### config.mk
export PLATFORM = ihp-sg13g2
export DESIGN_NAME = seq_mul_add
export DESIGN_NICKNAME = d
export VERILOG_FILES = /design/src/rtl/seq_mul_add_pkg.sv /design/src/rtl/seq_mul_add_datapath.sv /design/src/rtl/seq_mul_add.sv
export SDC_FILE = /design/constraint.sdc
export NUM_CORES = 1
export LEC_CHECK = 0
export ABC_AREA = 1
export BUFFER_PORTS_ARGS = -buffer_cell sg13g2_buf_2
export CELL_PAD_IN_SITES_DETAIL_PLACEMENT = 0
export CELL_PAD_IN_SITES_GLOBAL_PLACEMENT = 1
export CORE_MARGIN = 17
export CORE_UTILIZATION = 49
export CTS_CLUSTER_DIAMETER = 200
export CTS_CLUSTER_SIZE = 7
export DETAILED_ROUTE_END_ITERATION = 7
export GPL_TIMING_DRIVEN = 0
export PLACE_DENSITY = 0.91
export SYNTH_ARGS = -nofsm -noshare
export SYNTH_HDL_FRONTEND = slang
export SYNTH_SLANG_ARGS = --single-unit
### constraint.sdc
create_clock -name clock -period 4.4 [get_ports clock]
set_input_delay 0.22 -clock clock [delete_from_list [all_inputs] [get_ports clock]]
set_output_delay 0.22 -clock clock [all_outputs]
set_load 0.01 [all_outputs]
### src/rtl/seq_mul_add_pkg.sv
// Shared definitions for the sequential multiply-accumulate unit.
package seq_mul_add_pkg;

    localparam int unsigned WIDTH_DEFAULT = 16;

    typedef enum logic [2:0] {
        IDLE,
        LOAD_B,
        LOAD_C,
        MUL,
        DONE
    } state_t;

endpackage

### src/rtl/seq_mul_add_datapath.sv
// Operand registers, shift-and-add accumulator, iteration counter and result register.
module seq_mul_add_datapath
    import seq_mul_add_pkg::*;
#(
    parameter int unsigned WIDTH = WIDTH_DEFAULT
) (
    input  logic               clock,
    input  logic               reset_n,
    input  logic [WIDTH-1:0]   data_in,
    input  logic               ldA,
    input  logic               ldB,
    input  logic               ldC,
    input  logic               shift_add,
    input  logic               ld_result,
    output logic               last_iter,
    output logic [2*WIDTH-1:0] result
);

    localparam int unsigned CNT_W = $clog2(WIDTH);

    logic [WIDTH-1:0]   a_reg;
    logic [WIDTH-1:0]   b_reg;
    logic [WIDTH-1:0]   q_reg;
    logic [2*WIDTH-1:0] m_reg;
    logic [2*WIDTH-1:0] p_reg;
    logic [CNT_W-1:0]   cnt;
    logic [2*WIDTH-1:0] sum;

    // Next accumulator value; also the final product on the last iteration.
    always_comb begin
        sum = p_reg + (q_reg[0] ? m_reg : '0);
    end

    assign last_iter = (cnt == CNT_W'(WIDTH - 1));

    // C is consumed directly into the accumulator, so it needs no register of its own.
    always_ff @(posedge clock or negedge reset_n) begin
        if (!reset_n) begin
            a_reg  <= '0;
            b_reg  <= '0;
            q_reg  <= '0;
            m_reg  <= '0;
            p_reg  <= '0;
            cnt    <= '0;
            result <= '0;
        end else begin
            if (ldA) a_reg <= data_in;
            if (ldB) b_reg <= data_in;
            if (ldC) begin
                p_reg <= {{WIDTH{1'b0}}, data_in};
                m_reg <= {{WIDTH{1'b0}}, a_reg};
                q_reg <= b_reg;
                cnt   <= '0;
            end else if (shift_add) begin
                p_reg <= sum;
                m_reg <= m_reg << 1;
                q_reg <= q_reg >> 1;
                cnt   <= cnt + 1'b1;
            end
            if (ld_result) result <= sum;
        end
    end

endmodule

### src/rtl/seq_mul_add.sv
// Sequential multiply-accumulate: result = A*B + C, operands loaded over data_in on three edges.
module seq_mul_add
    import seq_mul_add_pkg::*;
#(
    parameter int unsigned WIDTH = WIDTH_DEFAULT
) (
    input  logic               clock,
    input  logic               reset_n,
    input  logic               start,
    input  logic [WIDTH-1:0]   data_in,
    output logic [2*WIDTH-1:0] result,
    output logic               busy,
    output logic               done
);

    state_t state, state_next;
    logic   ldA, ldB, ldC, shift_add, ld_result;
    logic   last_iter;

    always_ff @(posedge clock or negedge reset_n) begin
        if (!reset_n) state <= IDLE;
        else          state <= state_next;
    end

    always_comb begin
        state_next = state;
        ldA        = 1'b0;
        ldB        = 1'b0;
        ldC        = 1'b0;
        shift_add  = 1'b0;
        ld_result  = 1'b0;
        case (state)
            IDLE, DONE: begin
                if (start) begin
                    ldA        = 1'b1;
                    state_next = LOAD_B;
                end else begin
                    state_next = IDLE;
                end
            end
            LOAD_B: begin
                ldB        = 1'b1;
                state_next = LOAD_C;
            end
            LOAD_C: begin
                ldC        = 1'b1;
                state_next = MUL;
            end
            MUL: begin
                shift_add = 1'b1;
                if (last_iter) begin
                    ld_result  = 1'b1;
                    state_next = DONE;
                end
            end
            default: state_next = IDLE;
        endcase
    end

    // Decoded from the state register, so both clear asynchronously with reset.
    assign busy = (state == LOAD_B) || (state == LOAD_C) || (state == MUL);
    assign done = (state == DONE);

    seq_mul_add_datapath #(
        .WIDTH(WIDTH)
    ) u_datapath (
        .clock     (clock),
        .reset_n   (reset_n),
        .data_in   (data_in),
        .ldA       (ldA),
        .ldB       (ldB),
        .ldC       (ldC),
        .shift_add (shift_add),
        .ld_result (ld_result),
        .last_iter (last_iter),
        .result    (result)
    );

endmodule
==> impl_metrics.py, run 1 <==
metrics = {
    "die": {
        "taps": 0,
        "initial_core_util_pct": 50.8,
        "core_sq_um": 27200,
        "die_width_um": 202,
        "io_pins": 53,
        "die-area_sq_um": 40800,
        "die_h_um": 202,
        "rows": 43,
    },
    "yosys": {
        "yosysTopAreaCell": "dfrbpq_1",
        "synth_seq_cells": 151,
        "post_synth_most_frequent_cells": "nand2_1, dfrbpq_1, o21ai_1, inv_1, nand3_1",
        "ys.warnings.count": 1,
        "synth_ff_type": "dfrbpq_1",
        "synth_area_leaders": "dfrbpq_1, nand2_1, o21ai_1, nand3_1, inv_1",
        "synth_most_common_cell": "nand2_1",
        "synth_nets": 914,
        "syn_inst": 895,
        "yosysUniqueCellTypes": 30,
        "ys_seq_area_share_pct": 53.5,
        "syn_area_per_cell_sq_um": 15.5,
        "synth_area_sq_um": 13800,
        "yosysTopAreaCellShare_pct": 53.5,
    },
    "route": {
        "avgRoutedWirePerCell_um": 26.2,
        "dr_total_vias": 6386,
        "drc": 0,
        "wirelength_um": 28100,
        "metal2Wirelength_um": 13800,
        "dr.pass1.iters": 4,
        "wl_metal3_um": 13400,
        "wl_metal4_um": 838,
        "drt_iter0_markers": 284,
        "drt.antenna.violating_nets": 0,
        "via_per_inst": 5.96,
    },
    "timing": {
        "rsz0062_at_grt": "false",
        "fmax_mhz": 357,
        "min_period_ns": 2.80,
        "relSlewSlack_pct": 88.2,
        "finalHoldViolations": 0,
        "worst_clock_skew_ns": 0.0104,
        "finalCritPeriodShare_pct": 63.6,
        "finalSetupViolations": 0,
        "report.final.slew_viol_count": 0,
        "drv_fanout": 1,
        "fin_setup_tns_ns": 0,
        "tightest_slew_ns": 0.297,
    },
    "clock_network": {
        "numCtsBuffers": 49,
        "cts_resized": 0,
        "cts_tree": "built",
        "htree_levels": 5,
        "clock_latency_ns": 0.37,
        "path_clk_slew_ns": 0.03,
        "cts_max_path_buffers": 3,
        "ctsHoldBuffers": 0,
        "post-cts-setup-buffer-count": 0,
        "clockRootBuffer": "buf_8",
        "cts_num_sinks": 151,
    },
    "critical_path": {
        "cp_slowest_stage_delay_ns": 0.24,
        "cp-end-kind": "register",
        "crit_fanout": 8,
        "arrival_ns": 3.05,
        "cp.required_ns": 4.66,
        "cp_common_cell": "nand2_2",
        "critPathLaunchType": "register",
        "criticalPathCategory": "register to register",
        "cp_slowest_cell": "buf_1",
    },
    "placed_design": {
        "gp_congestion": 0.464,
        "port_buffers": 52,
        "dp_hpwl_um": 21500,
    },
    "layout": {
        "finalNetCount": 1083,
        "fin_util_pct": 60.0,
        "seq_area_sq_um": 7400,
        "fillers": 1445,
        "drive_above_1_share_pct": 14.8,
        "multi_input_area_sq_um": 5530,
        "diodes": 0,
        "area_growth_pct": 18.1,
    },
    "global_route": {
        "track_usage_pct": 9.36,
        "overflow": 0,
        "antenna_found_initial": 0,
        "grt_first_pass_wirelength_um": 43600,
        "grt_max_degree": 17,
        "grt_pass1_vias": 6605,
    },
    "power_and_ir_drop": {
        "ir_drop_mv": 9.70,
        "p_leak_nw": 783,
        "power_w": 0.00569,
        "power.density_nw_per_um2": 348,
    },
    "run_status": {
        "outcome": "finished with violations",
        "violations": "max-fanout violations",
    },
    "flow_run": {
        "maxCapViolations": 0,
    },
    "min_path": {
        "hold_path_class": "input port to register",
    },
}
-- cells by family (layout without fill, tap and decap cells) --
family,count (synthesis),after routing,share of synthesized area (%)
and+or+nand+nor,419,419,24.9
DFF,151,151,53.5
muxes,16,16,2.10
xor gates and xnor gates,29,29,3.04
buffers and inverters,132,308,6.53
AOI/OAI and AO/OA,148,148,9.93
-- where the power goes --
part           total [W]  switching (W)  internal [W]
sequential       0.00268       0.000167       0.00252
clock            0.00157       0.000485       0.00108
combinational    0.00144       0.000913      0.000528
-- placed cells by master (no fill, tap or decap) --
cell type / instances
a21o_1: 2
a21o_2: 1
a21oi_1: 28
a21oi_2: 1
a22oi_1: 7
and2_1: 3
and3_1: 4
buf_1: 100
buf_16: 17
buf_2: 52
buf_8: 37
dfrbpq_1: 151
inv_1: 100
inv_4: 2
mux2_1: 16
nand2_1: 220
nand2_2: 43
nand2b_1: 17
nand2b_2: 2
nand3_1: 57
nand3b_1: 1
nor2_1: 37
nor2_2: 1
nor2b_1: 4
nor2b_2: 1
nor3_1: 27
o21ai_1: 109
or2_1: 1
or2_2: 1
xnor2_1: 13
xor2_1: 16
-- path summary, 6_finish.rpt --
kind / startpoint / endpoint / slack, ns / depth (start not counted)
max: u_datapath.q_reg[0] / u_datapath.p_reg[30] / 1.60 / 28
min: data_in[0] / u_datapath.p_reg[0] / 0.05 / 3
max reg2reg: u_datapath.q_reg[0] / u_datapath.p_reg[30] / 1.60 / 28
min reg2reg: u_datapath.result[27] / u_datapath.result[27] / 0.29 / 2
max in group asynchronous: reset_n / u_datapath.m_reg[15] / 3.48 / 5
min in group asynchronous: reset_n / u_datapath.result[6] / 0.28 / 2
-- layout make-up --
type                    count  share of cell area, %
clock buffers              49                   9.21
clock inverters             9                  0.300
inverters                  93                   3.16
flip-flops and latches    151                   45.3
plain buffers              39                   2.37
multi-input cells         612                   33.9
repair buffers            118                   5.82
-- per-layer routing --
layer   part of all wire, %  up-vias  GRT usage (%)
Metal5                0.021        -              0
Metal4                  3.0        2         0.0974
Metal3                   48      128           16.0
Metal2                   49     2903           21.9
Metal1                    -     3353              -
-- through the flow --
step                hold slack [ns]  worst slack, ns  instances  area [sq um]
floorplan                     0.267             2.17        895         13800
global placement              0.271             1.88        947         14300
detailed placement            0.280             1.63       1013         14800
CTS                          0.0353             1.59       1071         16300
global route                 0.0327             1.37       1071         16300
finish                       0.0539             1.60       1071         16300
-- critical path, delay by kind of cell (launching register included) --
kind                   cells  cell delay [ns]
AND/OR/NAND/NOR           20             1.31
buffers and inverters      5             0.74
flip-flops                 1             0.22
AO/OA/AOI/OAI              3             0.40
Power figures use the tool's default switching activity.
==> inputs of run 2 (changes only) <==
CORE_UTILIZATION = 43   (was 49)
PLACE_DENSITY = 0.85   (was 0.91)
clock period = 2.5 ns   (was 4.4 ns; I/O delays follow)
==> impl_metrics.py, run 2 (synthesis results as in run 1) <==
metrics = {
    "run_status": {
        "outcome": "finished with violations",
        "violations": "max-fanout violations, negative setup slack",
    },
    "route": {
        "drt_iter0_markers": 316,
        "wirelength_um": 30300,
        "via_per_inst": 5.92,
        "drt.antenna.violating_nets": 0,
        "dr.pass1.iters": 4,
        "drc": 0,
        "avgRoutedWirePerCell_um": 26.0,
        "dr_total_vias": 6898,
    },
    "layout": {
        "area_growth_pct": 24.6,
        "drive_above_1_share_pct": 15.3,
        "layout_common_cells": "nand2_1, buf_1, dfrbpq_1",
        "final_common_cell": "nand2_1",
        "diodes": 0,
        "finalNetCount": 1178,
        "fin_cells": 1166,
        "fillers": 1700,
    },
    "clock_network": {
        "numCtsBuffers": 49,
        "clockRootBuffer": "buf_8",
        "cts_max_path_buffers": 3,
        "cts_tree": "built",
        "cts_num_sinks": 151,
        "htree_levels": 5,
        "path_clk_slew_ns": 0.03,
        "clock_latency_ns": 0.37,
    },
    "die": {
        "taps": 0,
        "io_pins": 53,
        "die_width_um": 213,
        "rows": 46,
        "initial_core_util_pct": 44.4,
        "die-area_sq_um": 45500,
        "core_sq_um": 31100,
        "die_h_um": 213,
    },
    "power_and_ir_drop": {
        "ir_drop_mv": 10.3,
        "power.density_nw_per_um2": 590,
        "p_leak_nw": 982,
    },
    "timing": {
        "worst_clock_skew_ns": 0.00844,
        "fmax_mhz": 384,
        "rsz0062_at_grt": "true",
        "finalHoldViolations": 0,
        "report.final.slew_viol_count": 0,
        "tightest_slew_ns": 0.314,
        "min_period_ns": 2.60,
        "relSlewSlack_pct": 87.5,
        "finalCritPeriodShare_pct": 104,
        "setup_ws_ns": -0.103,
        "drv_fanout": 1,
        "finalSetupViolations": 11,
        "fin_setup_tns_ns": -0.504,
    },
    "critical_path": {
        "cp.required_ns": 2.75,
        "criticalPathCategory": "register to register",
        "critPathLaunchType": "register",
        "crit_fanout": 8,
        "critical_path.n_buffers_inverters": 6,
        "cp_slowest_cell": "dfrbpq_2",
        "cp_slowest_stage_delay_ns": 0.22,
        "crit_family": "simple AND/OR/NAND/NOR gates",
        "cp_common_cell": "nand2_2",
        "cp-end-kind": "register",
        "arrival_ns": 2.85,
        "cp_num_cells": 39,
        "r2r_cells": 39,
    },
    "min_path": {
        "whs_path_depth": 4,
        "hold_path_class": "input port to register",
    },
    "global_route": {
        "grt_pass1_vias": 7102,
        "grt_first_pass_wirelength_um": 47100,
        "antenna_found_initial": 0,
        "track_usage_pct": 9.00,
        "grt_max_degree": 17,
        "overflow": 0,
    },
    "placed_design": {
        "dp_hpwl_um": 21600,
        "place_inst": 1013,
        "port_buffers": 52,
        "gp_congestion": 0.457,
    },
    "flow_run": {
        "maxCapViolations": 0,
    },
}
[run 2: changes by cell type in the layout (fill, tap and decap cells not counted), moves of 2 or more]
cell           delta
a21oi_2           +2
nand2_1           -5
dfrbpq_1          -3
dlygate4sd3_1    +16
a21oi_1           -2
nand2_2           +5
buf_2             +5
dfrbpq_2          +3
buf_1            +73
[run 2: final timing paths]
path                                  startpoint               endpoint  slack [ns]
min in group asynchronous                reset_n   u_datapath.result[8]        0.37
setup / recovery             u_datapath.q_reg[0]   u_datapath.p_reg[31]       -0.10
setup reg to reg             u_datapath.q_reg[0]   u_datapath.p_reg[31]       -0.10
hold / removal                             start    u_datapath.a_reg[0]        0.12
max in group asynchronous                reset_n   u_datapath.p_reg[13]        1.51
hold reg to reg            u_datapath.result[30]  u_datapath.result[30]        0.28
[run 2: where the power goes]
group	total, W	internal [W]	switching (W)
clock network	0.00276	0.00191	0.000854
registers	0.00473	0.00443	0.000300
logic	0.00267	0.000997	0.00168
[run 2: worst min-delay path, delay by kind of cell]
family	cells	cell delay [ns]
simple gates	2	0.21
compound gates	1	0.03
buf+inv	1	0.06
[run 2: stage by stage]
stage | area (sq um) | hold slack (ns) | worst slack [ns] | total power [W] | util [%]
CTS | 17100 | 0.0915 | 0.0103 | 0.0101 | 54.9
detailed placement | 14800 | 0.280 | -0.311 | 0.00727 | 47.5
finish | 17200 | 0.117 | -0.103 | 0.0102 | 55.4
floorplan | 13800 | 0.222 | 0.268 | 0.00626 | -
global placement | 14300 | 0.271 | -0.0381 | 0.00703 | 46.0
global route | 17200 | 0.130 | -0.345 | 0.0107 | 55.4
[run 2: metal layers]
metal | global-route usage [%] | wire (um) | vias to the layer above
Metal3 | 14.8 | 13500 | 207
Metal1 | - | - | 3533
Metal4 | 0.396 | 1540 | 0
Metal2 | 21.5 | 15200 | 3158
Metal5 | 0 | 0 | -
[run 2: cell type report]
class	instances	area, sq um	share of cell area (%)
clock inverters	9	49.0	0.284
repair buffers	214	1850	10.7
plain buffers	38	341	1.98
inverters	93	519	3.01
clock buffers	49	1500	8.72
multi-input cells	612	5580	32.4
flip-flops and latches	151	7400	42.9
[run 2: what timing repair did]
action                                 in CTS  in global routing
setup buffers                              69                 29
hold buffers                               16                  0
setup endpoints to repair                  18                 24
endpoints found under the hold margin      40                  0
pin swaps                                   8                 19
gates resized for setup                    10                 14
==> inputs of run 3 (changes only) <==
--- a/config.mk
+++ b/config.mk
@@ -11,10 +11,10 @@
 export CELL_PAD_IN_SITES_GLOBAL_PLACEMENT = 1
 export CORE_MARGIN = 17
-export CORE_UTILIZATION = 43
+export CORE_UTILIZATION = 49
 export CTS_CLUSTER_DIAMETER = 200
 export CTS_CLUSTER_SIZE = 7
 export DETAILED_ROUTE_END_ITERATION = 7
 export GPL_TIMING_DRIVEN = 0
-export PLACE_DENSITY = 0.85
+export PLACE_DENSITY = 0.91
 export SYNTH_ARGS = -nofsm -noshare
 export SYNTH_HDL_FRONTEND = slang
==> constraint.sdc (replaced) <==
create_clock -name clock -period 3 [get_ports clock]
set_input_delay 0.75 -clock clock [delete_from_list [all_inputs] [get_ports clock]]
set_output_delay 0.75 -clock clock [all_outputs]
set_load 0.01 [all_outputs]
==> impl_metrics.py, run 3 (synthesis results as in run 1) <==
metrics = {
    "run_status": {
        "outcome": "finished with violations",
        "violations": "max-fanout violations",
    },
    "die": {
        "taps": 0,
        "die_width_um": 202,
        "die_h_um": 202,
        "initial_core_util_pct": 50.8,
        "io_pins": 53,
        "core_sq_um": 27200,
        "die-area_sq_um": 40800,
        "rows": 43,
    },
    "clock_network": {
        "htree_levels": 5,
        "cts_num_sinks": 151,
        "ctsHoldBuffers": 0,
        "cts_tree": "built",
        "numCtsBuffers": 49,
        "clock_latency_ns": 0.37,
        "cts_max_path_buffers": 3,
        "clockRootBuffer": "buf_8",
        "path_clk_slew_ns": 0.03,
    },
    "critical_path": {
        "timing.rr.end": "u_datapath.p_reg[30]",
        "r2r_cells": 31,
        "cp-end-kind": "register",
        "cp_slowest_cell": "dfrbpq_1",
        "cp.required_ns": 3.26,
        "arrival_ns": 2.98,
        "crit_end": "u_datapath.p_reg[30]",
        "critPathLaunchType": "register",
        "criticalPathCategory": "register to register",
        "reg2reg_from": "u_datapath.q_reg[0]",
        "crit_start": "u_datapath.q_reg[0]",
        "cp_common_cell": "nand2_2",
        "r2r_slack_ns": 0.28,
        "cp_slowest_stage_delay_ns": 0.22,
        "crit_fanout": 8,
    },
    "timing": {
        "fmax_mhz": 367,
        "finalCritPeriodShare_pct": 90.8,
        "relSlewSlack_pct": 88.2,
        "worst_clock_skew_ns": 0.0103,
        "rsz0062_at_grt": "false",
        "report.final.slew_viol_count": 0,
        "setup_ws_ns": 0.275,
        "finalHoldViolations": 0,
        "tightest_slew_ns": 0.297,
        "drv_fanout": 1,
        "min_period_ns": 2.72,
        "fin_setup_tns_ns": 0,
        "hold_ws_ns": 0.286,
        "finalSetupViolations": 0,
    },
    "global_route": {
        "antenna_found_initial": 0,
        "grt_max_degree": 17,
        "grt_first_pass_wirelength_um": 43600,
        "overflow": 0,
        "grt_pass1_vias": 6605,
        "track_usage_pct": 9.36,
    },
    "route": {
        "drc": 0,
        "dr_total_vias": 6382,
        "top_layer": "Metal5",
        "drt.antenna.violating_nets": 0,
        "wl_metal3_um": 13400,
        "dr.pass1.iters": 4,
        "metal2Wirelength_um": 13900,
        "wirelength_um": 28100,
        "drt_iter0_markers": 286,
        "via_per_inst": 5.96,
        "wl_metal4_um": 839,
        "avgRoutedWirePerCell_um": 26.2,
    },
    "power_and_ir_drop": {
        "p_leak_nw": 783,
        "power.density_nw_per_um2": 511,
        "ir_drop_mv": 14.2,
    },
    "layout": {
        "drive_above_1_share_pct": 14.8,
        "diodes": 0,
        "finalNetCount": 1083,
        "area_growth_pct": 18.1,
        "layout_common_cells": "nand2_1, dfrbpq_1, o21ai_1",
        "final_common_cell": "nand2_1",
    },
    "placed_design": {
        "gp_congestion": 0.464,
        "dp_hpwl_um": 21500,
        "port_buffers": 52,
        "detailedPlace.worstSlack_ns": 0.231,
    },
    "min_path": {
        "hold_path_class": "register to register",
    },
    "flow_run": {
        "maxCapViolations": 0,
    },
}
-- run 3: cell count changes in the layout (fill, tap and decap cells not counted), moves of 2 or more --
| cell | delta |
|---|---|
| nand2_1 | +5 |
| dlygate4sd3_1 | -16 |
| a21oi_1 | +2 |
| buf_1 | -74 |
| dfrbpq_2 | -3 |
| nand2_2 | -5 |
| buf_2 | -4 |
| a21oi_2 | -2 |
| dfrbpq_1 | +3 |
-- run 3: per-layer routing --
metal / vias up / global-route usage [%]
Metal1: 3352 / -
Metal5: - / 0
Metal2: 2900 / 21.9
Metal4: 2 / 0.0974
Metal3: 128 / 16.0
-- run 3: final cells by class --
class / count / area [sq um]
fillers: 1446 / 10900
flip-flops and latches: 151 / 7400
multi-input cells: 612 / 5530
clock buffers: 49 / 1500
repair buffers: 118 / 953
inverters: 93 / 517
plain buffers: 39 / 386
clock inverters: 9 / 49.0
-- run 3: repair_timing --
| item | in CTS | in global routing |
|---|---|---|
| endpoints found under the setup margin | 0 | 4 |
| setup buffers | 0 | 0 |
| resized for setup | 0 | 1 |
-- run 3: worst min path at each step --
stage               cells after the start  slack [ns]             startpoint               endpoint
finish                                  2        0.29  u_datapath.result[27]  u_datapath.result[27]
global route                            2        0.26   u_datapath.m_reg[21]   u_datapath.m_reg[22]
CTS                                     2        0.28   u_datapath.m_reg[21]   u_datapath.m_reg[22]
detailed placement                      2        0.28   u_datapath.m_reg[22]   u_datapath.m_reg[23]
global placement                        2        0.27   u_datapath.m_reg[22]   u_datapath.m_reg[23]
floorplan                               2        0.27   u_datapath.m_reg[16]   u_datapath.m_reg[17]
-- run 3: report_power, final --
group / internal [W] / total (W) / switching (W)
clock: 0.00159 / 0.00230 / 0.000711
combinational: 0.000776 / 0.00211 / 0.00134
sequential: 0.00369 / 0.00393 / 0.000246
-- run 3: critical path, delay by kind of cell (launching register included) --
kind / cells / cell delay (ns)
and+or+nand+nor: 24 / 1.60
AOI/OAI and AO/OA: 3 / 0.36
DFF: 1 / 0.22
buffers and inverters: 4 / 0.43
-- run 3: through the flow --
stage,instances,utilization (%),power (W),instance area [sq um]
3_3_place_gp,947,52.5,0.00585,14300
4_1_cts,1071,60.0,0.00837,16300
5_1_grt,1071,60.0,0.00875,16300
6_report,1071,60.0,0.00835,16300
3_5_place_dp,1013,54.3,0.00605,14800
2_1_floorplan,895,-,0.00522,13800
